[config.mk]
export PLATFORM = ihp-sg13g2
export DESIGN_NAME = pwr_relay_sequencer
export DESIGN_NICKNAME = d
export VERILOG_FILES = /design/src/rtl/pwr_relay_sequencer.sv
export SDC_FILE = /design/constraint.sdc
export NUM_CORES = 1
export LEC_CHECK = 0
export ABC_AREA = 1
export BUFFER_PORTS_ARGS = -buffer_cell sg13g2_buf_4
export CORE_MARGIN = 24
export CORE_UTILIZATION = 56
export DETAILED_ROUTE_END_ITERATION = 12
export PLACE_DENSITY = 0.82
export REMOVE_ABC_BUFFERS = 1
export SYNTH_ARGS = -nofsm -noshare
export SYNTH_HDL_FRONTEND = slang
export SYNTH_SLANG_ARGS = --single-unit
[constraint.sdc]
create_clock -name clk_timer -period 1.7 [get_ports clk_timer]
set_clock_uncertainty 0.1 [all_clocks]
set_input_delay 0.34 -clock clk_timer [delete_from_list [all_inputs] [get_ports clk_timer]]
set_output_delay 0.34 -clock clk_timer [all_outputs]
set_load 0.01 [all_outputs]
[src/rtl/pwr_relay_sequencer.sv]
`default_nettype none
// ============================================================================
//  Module      : pwr_relay_sequencer
//  Description : Executor-side relay sequencer for the power-control CPLD.
//                Builds the L-active relay request word and the three imax
//                timeout bytes, ramping UUT power one channel at a time
//                (GND first on the way up, GND last on the way down) and
//                dropping every request when the CPLD raises a power fail.
//  Revision    : 1.0 - initial release
// ============================================================================
module pwr_relay_sequencer #(
    parameter int         STEP_TICKS  = 10,
    parameter logic [7:0] TIMEOUT_DEF = 8'd50
) (
    input  logic       clk_timer,
    input  logic       reset_2,
    input  logic       start,
    input  logic       stop,
    input  logic       clear_fault,
    input  logic [3:0] req_mask,
    input  logic [7:0] timeout_cfg,
    input  logic       uut_pwr_fail,
    output logic [3:0] pwr_relays_n,
    output logic [7:0] imax_timeout_1,
    output logic [7:0] imax_timeout_2,
    output logic [7:0] imax_timeout_3,
    output logic       busy,
    output logic       pwr_on,
    output logic       fault
);

    // Reload value of the step counter: a channel holds for STEP_TICKS ticks.
    localparam logic [7:0] C_STEP_LOAD = 8'(STEP_TICKS - 1);

    typedef enum logic [2:0] {
        ST_IDLE      = 3'd0,
        ST_ARM       = 3'd1,
        ST_RAMP_UP   = 3'd2,
        ST_ON        = 3'd3,
        ST_RAMP_DOWN = 3'd4,
        ST_FAULT     = 3'd5
    } state_t;

    // Channel order on the way up: GND, PWR_1, PWR_2, PWR_3.
    function automatic logic [1:0] f_up_map(input logic [1:0] idx);
        case (idx)
            2'd0:    f_up_map = 2'd3;
            2'd1:    f_up_map = 2'd0;
            2'd2:    f_up_map = 2'd1;
            default: f_up_map = 2'd2;
        endcase
    endfunction

    // Channel order on the way down: PWR_3, PWR_2, PWR_1, GND.
    function automatic logic [1:0] f_down_map(input logic [1:0] idx);
        case (idx)
            2'd0:    f_down_map = 2'd2;
            2'd1:    f_down_map = 2'd1;
            2'd2:    f_down_map = 2'd0;
            default: f_down_map = 2'd3;
        endcase
    endfunction

    // Status flags {busy, pwr_on, fault} belonging to a state.
    function automatic logic [2:0] f_flags(input state_t s);
        f_flags = {(s == ST_ARM) || (s == ST_RAMP_UP) || (s == ST_RAMP_DOWN),
                   (s == ST_ON),
                   (s == ST_FAULT)};
    endfunction

    state_t     r_state;
    logic [1:0] r_idx;
    logic [7:0] r_cnt;
    logic [3:0] r_mask;
    logic [3:0] r_relays_n;
    logic [7:0] r_tmo;
    logic       r_busy;
    logic       r_pwr_on;
    logic       r_fault;
    logic       r_fail_meta;
    logic       r_fail_s;

    logic [1:0] w_idx_next;
    logic [1:0] w_up_nbit;
    logic [1:0] w_dn_nbit;

    // Bit that becomes active when the ramp advances to the next index.
    assign w_idx_next = r_idx + 2'd1;
    assign w_up_nbit  = f_up_map(w_idx_next);
    assign w_dn_nbit  = f_down_map(w_idx_next);

    // Two-stage synchroniser for the asynchronous power-fail alert.
    always_ff @(posedge clk_timer or negedge reset_2) begin
        if (!reset_2) begin
            r_fail_meta <= 1'b0;
            r_fail_s    <= 1'b0;
        end else begin
            r_fail_meta <= uut_pwr_fail;
            r_fail_s    <= r_fail_meta;
        end
    end

    // Sequencer: state, ramp index, step counter and all registered outputs.
    always_ff @(posedge clk_timer or negedge reset_2) begin
        if (!reset_2) begin
            r_state                       <= ST_IDLE;
            r_idx                         <= 2'd0;
            r_cnt                         <= 8'd0;
            r_mask                        <= 4'd0;
            r_relays_n                    <= 4'hF;
            r_tmo                         <= TIMEOUT_DEF;
            {r_busy, r_pwr_on, r_fault}   <= 3'b000;
        end else if (r_fail_s && (r_state != ST_IDLE)) begin
            // Power fail overrides everything: drop all requests this tick.
            r_state                       <= ST_FAULT;
            r_relays_n                    <= 4'hF;
            r_idx                         <= 2'd0;
            r_cnt                         <= 8'd0;
            {r_busy, r_pwr_on, r_fault}   <= f_flags(ST_FAULT);
        end else begin
            case (r_state)
                ST_IDLE: begin
                    if (!stop && start && (req_mask != 4'd0)) begin
                        r_mask                      <= req_mask;
                        r_tmo                       <= timeout_cfg;
                        r_state                     <= ST_ARM;
                        {r_busy, r_pwr_on, r_fault} <= f_flags(ST_ARM);
                    end
                end
                ST_ARM: begin
                    // Timeouts are already on the bus; request GND if selected.
                    r_state <= ST_RAMP_UP;
                    r_idx   <= 2'd0;
                    if (stop) begin
                        r_state <= ST_RAMP_DOWN;
                        r_cnt   <= 8'd0;
                    end else if (r_mask[3]) begin
                        r_relays_n[3] <= 1'b0;
                        r_cnt         <= C_STEP_LOAD;
                    end else begin
                        r_cnt <= 8'd0;
                    end
                end
                ST_RAMP_UP: begin
                    if (stop) begin
                        // Reverse from wherever the ramp has got to.
                        r_state <= ST_RAMP_DOWN;
                        r_idx   <= 2'd0;
                        if (!r_relays_n[2]) begin
                            r_relays_n[2] <= 1'b1;
                            r_cnt         <= C_STEP_LOAD;
                        end else begin
                            r_cnt <= 8'd0;
                        end
                    end else if (r_cnt != 8'd0) begin
                        r_cnt <= r_cnt - 8'd1;
                    end else if (r_idx == 2'd3) begin
                        r_state                     <= ST_ON;
                        {r_busy, r_pwr_on, r_fault} <= f_flags(ST_ON);
                    end else begin
                        r_idx <= w_idx_next;
                        if (r_mask[w_up_nbit]) begin
                            r_relays_n[w_up_nbit] <= 1'b0;
                            r_cnt                 <= C_STEP_LOAD;
                        end else begin
                            r_cnt <= 8'd0;
                        end
                    end
                end
                ST_ON: begin
                    if (stop) begin
                        r_state                     <= ST_RAMP_DOWN;
                        r_idx                       <= 2'd0;
                        {r_busy, r_pwr_on, r_fault} <= f_flags(ST_RAMP_DOWN);
                        if (!r_relays_n[2]) begin
                            r_relays_n[2] <= 1'b1;
                            r_cnt         <= C_STEP_LOAD;
                        end else begin
                            r_cnt <= 8'd0;
                        end
                    end
                end
                ST_RAMP_DOWN: begin
                    if (r_cnt != 8'd0) begin
                        r_cnt <= r_cnt - 8'd1;
                    end else if (r_idx == 2'd3) begin
                        r_state                     <= ST_IDLE;
                        r_idx                       <= 2'd0;
                        r_relays_n                  <= 4'hF;
                        {r_busy, r_pwr_on, r_fault} <= f_flags(ST_IDLE);
                    end else begin
                        // Only channels that are actually on cost a full step.
                        r_idx <= w_idx_next;
                        if (!r_relays_n[w_dn_nbit]) begin
                            r_relays_n[w_dn_nbit] <= 1'b1;
                            r_cnt                 <= C_STEP_LOAD;
                        end else begin
                            r_cnt <= 8'd0;
                        end
                    end
                end
                ST_FAULT: begin
                    if (clear_fault) begin
                        r_state                     <= ST_IDLE;
                        {r_busy, r_pwr_on, r_fault} <= f_flags(ST_IDLE);
                    end
                end
                default: begin
                    r_state                     <= ST_IDLE;
                    r_relays_n                  <= 4'hF;
                    {r_busy, r_pwr_on, r_fault} <= f_flags(ST_IDLE);
                end
            endcase
        end
    end

    assign pwr_relays_n   = r_relays_n;
    assign imax_timeout_1 = r_tmo;
    assign imax_timeout_2 = r_tmo;
    assign imax_timeout_3 = r_tmo;
    assign busy           = r_busy;
    assign pwr_on         = r_pwr_on;
    assign fault          = r_fault;

endmodule
`default_nettype wire

; ---- Word-level counts from Yosys, hierarchy flattened
; Index checks and enable logic that the tools add are counted.
[totals]
wordCells = 157
regBits = 34
out_inout_bits = 31
in_bits = 18
[op_classes]
eq_ne = 31
reduce_logical = 24
bitwise_logic = 4
magnitude_cmp = 4
mux = 79
n_addsub = 2
[op_table]
columns = operator, count
row1 = 2-to-1 mux 8 bit, 8
row2 = 2-to-1 mux 4 bit, 11
row3 = != test 3 bit (second input constant), 12
row4 = one-hot mux 8 bit (4 select lines), 1
row5 = 2-to-1 mux 3 bit, 10
row6 = 2-to-1 mux 1 bit, 27
row7 = != test 4 bit (second input constant), 6
row8 = AND reduction 7 bit, 3
row9 = one-hot mux 1 bit (6 select lines), 3
row10 = one-hot mux 2 bit (3 select lines), 3
row11 = one-hot mux 3 bit (6 select lines), 1
row12 = AND reduction 9 bit, 2
row13 = 2-to-1 mux 2 bit, 8
row14 = AND reduction 5 bit, 2
row15 = one-hot mux 1 bit (4 select lines), 2
row16 = one-hot mux 2 bit (4 select lines), 1
row17 = nonzero test 8 bit, 1
row18 = subtractor 8 x 1 -> 8 bit (second input constant), 1
row19 = == test 3 x 2 -> 1 bit (second input constant), 2
row20 = == test 3 bit (second input constant), 2
row21 = < comparator 2 x 3 -> 1 bit (second input constant), 2
row22 = != test 2 x 1 -> 1 bit (second input constant), 3
row23 = OR reduction 3 bit, 2
row24 = logical AND 1 bit, 5
row25 = 22 further kinds, 26

; ---- Depth between registers and ports, before layout
; Gate-level depths: netlist (run 1).
[logic_depth]
depth_word = 15
depth_mapped = 12
depth_no_buf = 12

; ---- Least setup slack after synthesis (run 1)
; OpenSTA, ideal clock, no wires.
[synth_path]
path_type = reg-to-reg
startpoint = register r_cnt[0]
endpoint = register r_cnt[0]
arrival_time_ns = 1.046
setup_ns = 0.123
t_required_ns = 1.477
path_slack_ns = 0.431
stages_incl_launch_ff = 12
n_path_buf = 1
synth_period_minus_slack_ns = 1.269
cell_sequence = dfrbpq_1 -> nor2_2 -> nand4_1 -> nor2_2 -> nand3_1 -> buf_4 -> inv_1 -> nand2_1 -> nand2_2 -> inv_4 -> nor2_1 -> a21oi_1
[synth_between]
elab_chain_cells = 5
word_cells_on_any_way = 10
cone_classes = 1 x add/sub / 2 x eq/ne / 5 x mux / 2 x reduce/logical
[synth_lines]
columns = item, line_no
row1 = from (decl), 73  ; logic [7:0] r_cnt;
row2 = from (signal assigned), 156  ; r_cnt <= r_cnt - 8'd1;
row3 = from (signal assigned), 185  ; r_cnt <= r_cnt - 8'd1;
row4 = subtractor 8 x 1 -> 8 bit / nonzero test 8 bit (equally long branches), -
row5 = 2-to-1 mux 8 bit, 155  ; end else if (r_cnt != 8'd0) begin
row6 = 2-to-1 mux 8 bit, 145  ; if (stop) begin
row7 = one-hot mux 8 bit (4 select lines), 121  ; case (r_state)
row8 = 2-to-1 mux 8 bit, 113  ; end else if (r_fail_s && (r_state != ST_IDLE)) begin
; Several ways; a longest one is shown, not always the timed one.
; A chain may end at the register's enable or synchronous reset.

; ---- Worst setup path after layout (run 1)
[layout_path]
startpoint = register r_state[0]
endpoint = register r_cnt[0]
[layout_between]
elab_chain_cells = 4
word_cells_on_any_way = 13
cone_classes = 7 x eq/ne / 2 x mux / 4 x reduce/logical
[layout_lines]
columns = item, line_no
row1 = from (decl), 71  ; state_t r_state;
row2 = from (signal assigned), 106  ; r_state <= ST_IDLE;
row3 = from (signal assigned), 115  ; r_state <= ST_FAULT;
row4 = from (signal assigned), 126  ; r_state <= ST_ARM;
row5 = nonzero test 3 bit, 113
row6 = logical AND 1 bit, 113
row7 = "!= test 5 bit (no source line), or another cell as far along", -
row8 = AND reduction 4 bit (no source line), -
; Several ways; a longest one is shown, not always the timed one.

==> run_results.csv, run 1 <==
group,metric,value,unit
clock_network,cts.clk_slew.worst_paths,40,ps
finish,syn2layout_area_growth,20.3,%
timing,setup-tns-final,0,ps
floorplanning,die_area,0.0172,sq mm
floorplanning,initial_core_util,58.7,%
worst_setup_path,rr_endpoint,"r_cnt[0]",
timing,min_period_over_period,89.7,%
pwr,power.density,808,mW/mm^2
worst_setup_path,cp-start-kind,"register",
route,wl_metal2,3880,um
min_path,worstHoldPathCells,0,
clock_network,clk_path_buf_depth,2,
worst_setup_path,crit_path_max_fanout,7,
outcome,status,"finished, final reports clean",
timing,tightest_slew,330,ps
route,wire_per_inst,22.0,um
synthesis,synthFlopType,"dfrbpq_1",
clock_network,cts_buffers,9,
route,dr_wl_metal3,3390,um
timing,rsz0062_at_grt,"false",
clock_network,htreeDepth,3,
placement,dpl.hpwl,6370,um
pwr,p_comb_share,45.1,%
synthesis,yosysTopAreaCell,"dfrbpq_1",
synthesis,ys_seq_area_share,43.0,%
synthesis,avgSynthCellArea,12.9,sq um
placement,place_area,0.00449,sq mm
synthesis,synth_area_leaders,"dfrbpq_1 (43%), nand2_1 (13%), nor2_1 (5.6%), nand3_1 (5.6%), inv_1 (5.3%)",
min_path,min_to,"r_fail_s",
global_route,grt_max_degree,9,
synthesis,yosys_warnings,1,
clock_network,cts_num_sinks,34,
worst_setup_path,reg2reg_from,"r_state[0]",
worst_setup_path,reg2reg_slack,180,ps
global_route,overflow,0,
finish,drive_above_1_share,20.6,%
min_path,hold_class,"register to register",
floorplanning,fp.coreArea,0.00659,sq mm
worst_setup_path,critPathKind,"register to register",
pwr,peakVddDrop,0.0172,V
synthesis,syn_inst,299,
route,drt-initial-drc-count,142,
synthesis,synth_compound_area_share,10.8,%
pwr,p_seq_share,44.4,%
pwr,p_sw,1.31,mW
timing,slew_headroom,86.8,%
pwr,p_clk_share,10.6,%
min_path,min-delay-start,"r_fail_meta",
route,num_vias,2040,
timing,fin_crit,1520,ps
synthesis,synth_area,0.00387,sq mm
clock_network,cts_resized,0,
route,wl,7770,um
finish,n_fill_cell,327,
job,cap_violations,0,
synthesis,synth.most_common_cell,"nand2_1",
clock_network,cts_setup_buffers,0,
floorplanning,rows,21,
route,drc,0,
floorplanning,die_w,131,um
route,via_per_inst,5.76,
route,wl_metal4,499,um
route,ant_nets,0,
pwr,p_sw_share,34.9,%
synthesis,synth_common_cells,"nand2_1 (70), inv_1 (38), dfrbpq_1 (34)",
clock_network,cts_hold_buf,0,
global_route,antenna_found_initial,0,
finish,fin_area,0.00465,sq mm
route,dr.pass1.iters,4,
timing,hold_viol_final,0,
pwr,power,3.76,mW
finish,nets,368,
pwr,p_int,2.45,mW
floorplanning,ios,49,
global_route,grt_usage,6.48,%
clock_network,cts_root_buffer,"buf_4",
timing,setup_viol,0,
global_route,grt_first_pass_wirelength,12500,um
synthesis,synthMuxAreaShare,2.81,%
synthesis,synthDistinctLibCells,25,
clock_network,cts_tree,"done",
finish,diodes,0,
pwr,leakagePower,149,nW
timing,fmax,656,MHz
placement,gp_congestion,0.503,
worst_setup_path,required,1700,ps
worst_setup_path,worstPathArrival,1520,ps
placement,port_buffers,48,
floorplanning,tap_cells,0,
timing,drv_slew,0,
global_route,grt_pass1_vias,2020,
synthesis,yosys.area_share.simple,32.9,%
timing,drv_fanout,0,
clock_network,clk_latency,230,ps
synthesis,synth_comb_area_leader,"simple AND/OR/NAND/NOR gates",
worst_setup_path,ff2ff_path_depth,12,
floorplanning,die_h,131,um
synthesis,ys_seq_elements,34,
synthesis,synthXorXnorAreaFrac,0,%
worst_setup_path,endpoint_kind,"register",
synthesis,synth_top_area_share,43.0,%
-- layout make-up --
cell class,instances,area (sq um),share of cell area (%)
Timing Repair Buffer,61,795,17.1
Clock buffer,9,131,2.81
Sequential cell,34,1670,35.8
Clock inverter,6,32.7,0.702
Multi-Input combinational cell,203,1800,38.6
Inverter,41,232,4.99
-- power by group through the flow --
stage	registers, mW	clock network (mW)	logic [mW]
finish	1.67	0.398	1.70
global route	1.70	0.457	1.88
CTS	1.67	0.415	1.70
detailed placement	1.69	0	1.69
global placement	1.68	0	1.66
floorplan	1.69	0	0.973
-- kinds of logic after synthesis --
family	count (synthesis)
buf+inv	62
flops	34
compound gates	41
simple gates	156
mux	6
-- worst max-delay path, cell delays in order (launching register included) --
cell      delay [ps]
dfrbpq_1         220
inv_1             80
nand3_1          220
nor2_2           210
nand2_2           90
inv_2             60
nand2_1           70
nand2_1           40
nand2_1           60
nand2_2           70
inv_4             50
nor2_1            70
a21oi_1           50
-- metrics by stage --
| step | util [%] | cells | hold WS, ps | worst slack, ps |
|---|---|---|---|---|
| floorplan | - | 278 | 83.6 | 263 |
| global placement | 68.1 | 339 | 84.5 | 252 |
| detailed placement | 68.1 | 339 | 84.2 | 186 |
| CTS | 70.6 | 354 | 88.6 | 183 |
| global route | 70.6 | 354 | 67.5 | 3.36 |
| finish | 70.6 | 354 | 94.8 | 176 |
-- routing by layer --
metal | vias to the layer above | track usage, % | share of wire (%)
Metal5 | - | 0 | 0
Metal4 | 0 | 0 | 6.4
Metal3 | 85 | 10.2 | 44
Metal2 | 865 | 16.5 | 50
Metal1 | 1090 | - | -
-- flip-flops by register name (all words and copies together), names as in the netlist --
| register | count |
|---|---|
| imax_timeout_1 | 8 |
| r_cnt | 8 |
| pwr_relays_n | 4 |
| r_mask | 4 |
| r_state | 3 |
| r_idx | 2 |
| busy | 1 |
| fault | 1 |
| pwr_on | 1 |
| r_fail_meta | 1 |
| r_fail_s | 1 |
-- how the worst max path moves through the flow --
stage,start,endpoint,cells after the start,slack [ps]
floorplan,r_cnt[0],r_idx[0],8,260
global placement,r_state[2],r_cnt[0],12,250
detailed placement,r_state[0],r_cnt[0],12,190
CTS,r_state[0],r_cnt[0],12,180
global route,r_state[0],r_cnt[6],9,3
finish,r_state[0],r_cnt[0],12,180
-- layout by cell type (no fill, tap or decap), drive strengths merged --
master,Yosys,layout
mux2,6,6
inv,41,47
nand4,9,9
a21oi,12,12
o21ai,22,22
nand3b,1,1
buf,21,70
a22oi,3,3
a21o,2,2
nor3,9,9
nand2b,3,3
nor2,33,33
nand3,24,24
a221oi,2,2
and2,1,1
nand2,73,73
nor2b,3,3
dfrbpq,34,34
(Power assumes the default switching activity.)
==> inputs of run 2 (changes only) <==
BUFFER_PORTS_ARGS = default   (was -buffer_cell sg13g2_buf_4)
CORE_UTILIZATION = 60   (was 56)
DONT_BUFFER_PORTS = 1   (was default)
PLACE_DENSITY = 0.78   (was 0.82)
==> run 2 against run 1 <==
  * Sequential cell count unchanged
  * Hold slack worse by 55 ps
  * Non-clock buffer count down 51
  * Global-route usage down 0.47 points
  * Clock-buffer cell count unchanged
  * Register-to-register slack better by 60 ps
  * Power down 11%
  * First-iteration DRC count down 30%
  * Die area down 4.2%
==> run_results.csv, run 2 (same netlist as run 1, synthesis figures left out) <==
group,metric,value,unit
timing,drv_fanout,0,
pwr,power.density,853,mW/mm^2
floorplanning,tap_cells,0,
worst_setup_path,critPathKind,"register to register",
worst_setup_path,crit_path_max_fanout,6,
pwr,p_comb_share,36.9,%
clock_network,htreeDepth,3,
route,ant_nets,0,
timing,fin_crit,1470,ps
timing,setup-tns-final,0,ps
worst_setup_path,endpoint,"r_cnt[0]",
finish,diodes,0,
worst_setup_path,endpoint_kind,"register",
worst_setup_path,cp-start-kind,"register",
worst_setup_path,reg2reg_slack,230,ps
route,wire_per_inst,22.0,um
clock_network,cts_num_sinks,34,
global_route,grt_first_pass_wirelength,10800,um
pwr,peakVddDrop,0.00532,V
worst_setup_path,cp_slowest_cell,"dfrbpq_1",
global_route,grt_max_degree,35,
timing,hold_viol_final,0,
route,via_per_inst,6.21,
worst_setup_path,critical_path.top_delay_family,"simple AND/OR/NAND/NOR gates",
pwr,leakagePower,144,nW
worst_setup_path,rr_endpoint,"r_cnt[0]",
placement,dpl.hpwl,5230,um
worst_setup_path,critPathMostFrequentCell,"nand2_1",
clock_network,cts_buffers,9,
global_route,overflow,0,
floorplanning,die_w,128,um
clock_network,cts_resized,0,
finish,nets,317,
floorplanning,die_area,0.0165,sq mm
route,drt-initial-drc-count,100,
timing,fmax,682,MHz
worst_setup_path,crit_buf_inv,3,
finish,most-common-layout-cells,"nand2_1 (70), inv_1 (44), dfrbpq_1 (34)",
global_route,grt_usage,6.01,%
global_route,grt_pass1_vias,1853,
timing,slew_headroom,90.0,%
clock_network,cts.clk_slew.worst_paths,40,ps
timing,setup_viol,0,
worst_setup_path,worstPathArrival,1470,ps
worst_setup_path,crit_chain,"inv_1, nand3_1, nor2_2, nand2_2, inv_2, nand2_1, nand2_1, nand2_1, nand2_2, inv_4, nor2_1, a21oi_1",
timing,drv_slew,0,
clock_network,cts_hold_buf,0,
pwr,p_int,2.15,mW
global_route,antenna_found_initial,0,
finish,finalCoreUtilization,64.9,%
pwr,p_seq_share,51.2,%
worst_setup_path,crit_cells,12,
outcome,status,"finished, final reports clean",
finish,syn2layout_area_growth,1.59,%
clock_network,cts_setup_buffers,0,
worst_setup_path,max_stage_delay,220,ps
timing,min_period_over_period,86.2,%
finish,final_common_cell,"nand2_1",
worst_setup_path,required,1700,ps
clock_network,clk_latency,220,ps
timing,rsz0062_at_grt,"false",
placement,gp_congestion,0.505,
pwr,p_clk_share,11.9,%
floorplanning,die_h,128,um
worst_setup_path,reg2reg_from,"r_state[0]",
route,drc,0,
route,dr.pass1.iters,4,
floorplanning,rows,20,
job,cap_violations,0,
finish,drive_above_1_share,7.59,%
min_path,hold_class,"input port to register",
clock_network,cts_root_buffer,"buf_4",
clock_network,clk_path_buf_depth,2,
floorplanning,initial_core_util,63.9,%
pwr,p_sw,1.20,mW
worst_setup_path,crit_start,"r_state[0]",
floorplanning,ios,49,
floorplanning,fp.coreArea,0.00606,sq mm
placement,port_buffers,0,
pwr,p_sw_share,35.9,%
worst_setup_path,ff2ff_path_depth,12,
route,wl,6650,um
clock_network,cts_tree,"done",
route,num_vias,1881,
timing,tightest_slew,250,ps
run 2: final cells by class:
cell class | count | area [sq um]
clock inverter | 6 | 32.7
timing repair buffer | 10 | 72.6
fill | 338 | 2130
sequential | 34 | 1670
inverter | 41 | 232
multi-input combinational | 203 | 1800
clock buffer | 9 | 131
run 2: worst min path at each step:
stage / from / end / slack [ps] / cells after the start
after floorplan: r_fail_meta / r_fail_s / 80 / 0
after global placement: r_fail_meta / r_fail_s / 80 / 0
after detailed placement: r_fail_meta / r_fail_s / 90 / 0
after CTS: uut_pwr_fail / r_fail_meta / 30 / 0
after global routing: uut_pwr_fail / r_fail_meta / 4 / 0
final: uut_pwr_fail / r_fail_meta / 40 / 0
run 2: stage by stage:
step                      instances  hold WS, ps  power, mW  worst slack (ps)  area (sq um)
after floorplan                 278         83.6       2.66               263          3700
after global placement          288         84.7       2.94               278          3770
after detailed placement        288         88.1       2.97               274          3770
after CTS                       303         27.9       3.37               251          3930
after global routing            303         3.74       3.63              60.6          3930
final                           303         40.1       3.36               235          3930
run 2: layer usage:
metal	wire length [um]	GRT usage, %	vias to the layer above
Metal1	-	-	992
Metal2	3480	15.0	840
Metal3	2950	9.67	47
Metal4	210	0	2
Metal5	5	0	-
run 2: worst register-to-register path: stages, from the launching register on:
cell and delay, ps:
dfrbpq_1 220, inv_1 80, nand3_1 210, nor2_2 190
nand2_2 90, inv_2 60, nand2_1 70, nand2_1 50
nand2_1 70, nand2_2 80, inv_4 50, nor2_1 50
a21oi_1 40
run 2: power groups by stage:
stage / logic (mW) / clock network [mW] / registers [mW]
after CTS: 1.24 / 0.410 / 1.72
after detailed placement: 1.23 / 0 / 1.74
final: 1.24 / 0.398 / 1.72
after global placement: 1.21 / 0 / 1.73
after global routing: 1.42 / 0.448 / 1.76
after floorplan: 0.973 / 0 / 1.69
==> inputs of run 3 (changes only) <==
CORE_MARGIN = 25   (was 24)
CTS_BUF_LIST = sg13g2_buf_4   (was default)
==> run 3 against run 2 <==
  * Die area grew 3.1%
  * Sequential power about the same
  * Worst setup slack worse by 69 ps
  * Hold slack better by 4.6 ps
  * Sequential cell count unchanged
  * Routed wire length rose by 2.4%
  * Final cell count unchanged
  * Register-to-register slack got worse by 70 ps
  * Maximum frequency fell by 4.5%
  * Critical path depth fell by 1
  * Non-clock buffer count unchanged
  * Via count grew 2.3%
  * Largest power group unchanged
==> run_results.csv, run 3 (same netlist as run 1, synthesis figures left out) <==
group,metric,value,unit
outcome,status,"finished, final reports clean",
timing,fin_crit,1530,ps
finish,diodes,0,
floorplanning,tap_cells,0,
finish,final_common_cell,"nand2_1",
job,cap_violations,0,
clock_network,cts_resized,0,
worst_setup_path,endpoint_kind,"register",
global_route,grt_pass1_vias,1864,
floorplanning,fp.coreArea,0.00602,sq mm
global_route,antenna_found_initial,0,
min_path,worstHoldPathCells,0,
route,via_per_inst,6.35,
floorplanning,ios,49,
worst_setup_path,crit_start,"r_state[0]",
timing,setup-tns-final,0,ps
placement,gp_congestion,0.483,
clock_network,clk_path_buf_depth,2,
worst_setup_path,rr_endpoint,"r_cnt[4]",
route,wire_per_inst,22.5,um
worst_setup_path,required,1690,ps
finish,syn2layout_area_growth,1.59,%
finish,most-common-layout-cells,"nand2_1 (70), inv_1 (44), dfrbpq_1 (34)",
timing,drv_slew,0,
worst_setup_path,critPathKind,"register to register",
clock_network,cts_hold_buf,0,
pwr,peakVddDrop,0.00693,V
clock_network,clk_latency,220,ps
route,wl_metal4,241,um
floorplanning,die_h,130,um
route,drc,0,
worst_setup_path,crit_cells,11,
timing,fmax,652,MHz
clock_network,cts_setup_buffers,0,
worst_setup_path,max_stage_delay,230,ps
route,drt-initial-drc-count,205,
clock_network,cts_num_sinks,34,
finish,nets,317,
worst_setup_path,worstPathArrival,1520,ps
global_route,overflow,0,
route,wl,6810,um
clock_network,cts_tree,"done",
worst_setup_path,cp_slowest_cell,"dfrbpq_1",
route,top_layer,"Metal4",
route,dr_wl_metal3,3060,um
clock_network,cts_root_buffer,"buf_4",
route,dr.pass1.iters,4,
placement,port_buffers,0,
floorplanning,die_w,130,um
clock_network,htreeDepth,3,
finish,drive_above_1_share,7.59,%
worst_setup_path,endpoint,"r_cnt[4]",
clock_network,cts_buffers,9,
global_route,grt_usage,5.65,%
route,ant_nets,0,
timing,drv_fanout,0,
worst_setup_path,critPathMostFrequentCell,"nand2_1",
floorplanning,initial_core_util,64.2,%
placement,dpl.hpwl,5310,um
pwr,leakagePower,150,nW
worst_setup_path,reg2reg_from,"r_state[0]",
floorplanning,rows,20,
worst_setup_path,crit_buf_inv,3,
worst_setup_path,crit_chain,"inv_1, nand3_1, nor2_2, nand2_2, inv_2, nand2_1, nand2_1, nand2_1, nand2_2, inv_4, o21ai_1",
timing,rsz0062_at_grt,"false",
worst_setup_path,crit_path_max_fanout,7,
worst_setup_path,cp-start-kind,"register",
pwr,power.density,857,mW/mm^2
timing,min_period_over_period,90.2,%
route,num_vias,1924,
min_path,hold_class,"input port to register",
finish,fin_area,0.00393,sq mm
global_route,grt_max_degree,35,
route,wl_metal2,3510,um
placement,place_area,0.00377,sq mm
timing,slew_headroom,91.0,%
timing,setup_viol,0,
worst_setup_path,reg2reg_slack,170,ps
timing,tightest_slew,226,ps
worst_setup_path,ff2ff_path_depth,11,
floorplanning,die_area,0.0170,sq mm
clock_network,cts.clk_slew.worst_paths,40,ps
timing,hold_viol_final,0,
worst_setup_path,critical_path.top_delay_family,"simple AND/OR/NAND/NOR gates",
global_route,grt_first_pass_wirelength,11100,um
-- run 3: layout make-up --
class | count | area [sq um]
Multi-Input combinational cell | 203 | 1800
Fill cell | 304 | 2090
Inverter | 41 | 232
Clock buffer | 9 | 131
Clock inverter | 6 | 32.7
Sequential cell | 34 | 1670
Timing Repair Buffer | 10 | 72.6
-- run 3: stage by stage --
step	power, mW	util, %	setup slack, ps	hold WS (ps)	std cells
finish	3.37	65.3	166	44.7	303
global route	3.63	65.3	17.6	15.5	303
detailed placement	2.97	62.6	218	88.8	288
floorplan	2.66	-	263	83.6	278
global placement	2.95	62.6	240	84.5	288
CTS	3.38	65.3	194	35.7	303
-- run 3: worst register-to-register path: stages, from the launching register on --
cell and delay (ps):
dfrbpq_1 230, inv_1 80, nand3_1 210, nor2_2 230, nand2_2 100, inv_2 60
nand2_1 70, nand2_1 50, nand2_1 70, nand2_2 80, inv_4 50, o21ai_1 90
-- run 3: worst min-delay path by stage --
stage	start	to	slack, ps
2_1_floorplan	r_fail_meta	r_fail_s	80
3_3_place_gp	r_fail_meta	r_fail_s	80
3_5_place_dp	r_fail_meta	r_fail_s	90
4_1_cts	uut_pwr_fail	r_fail_meta	40
5_1_grt	uut_pwr_fail	r_fail_meta	20
6_report	uut_pwr_fail	r_fail_meta	40
-- run 3: layer usage --
layer	global-route usage, %	up-vias
Metal1	-	984
Metal2	14.4	893
Metal3	8.69	47
Metal4	0.132	0
Metal5	0	-
-- run 3: report_power, final --
| group | internal, mW | switching (mW) |
|---|---|---|
| sequential | 1.51 | 0.201 |
| clock | 0.204 | 0.193 |
| combinational | 0.437 | 0.820 |
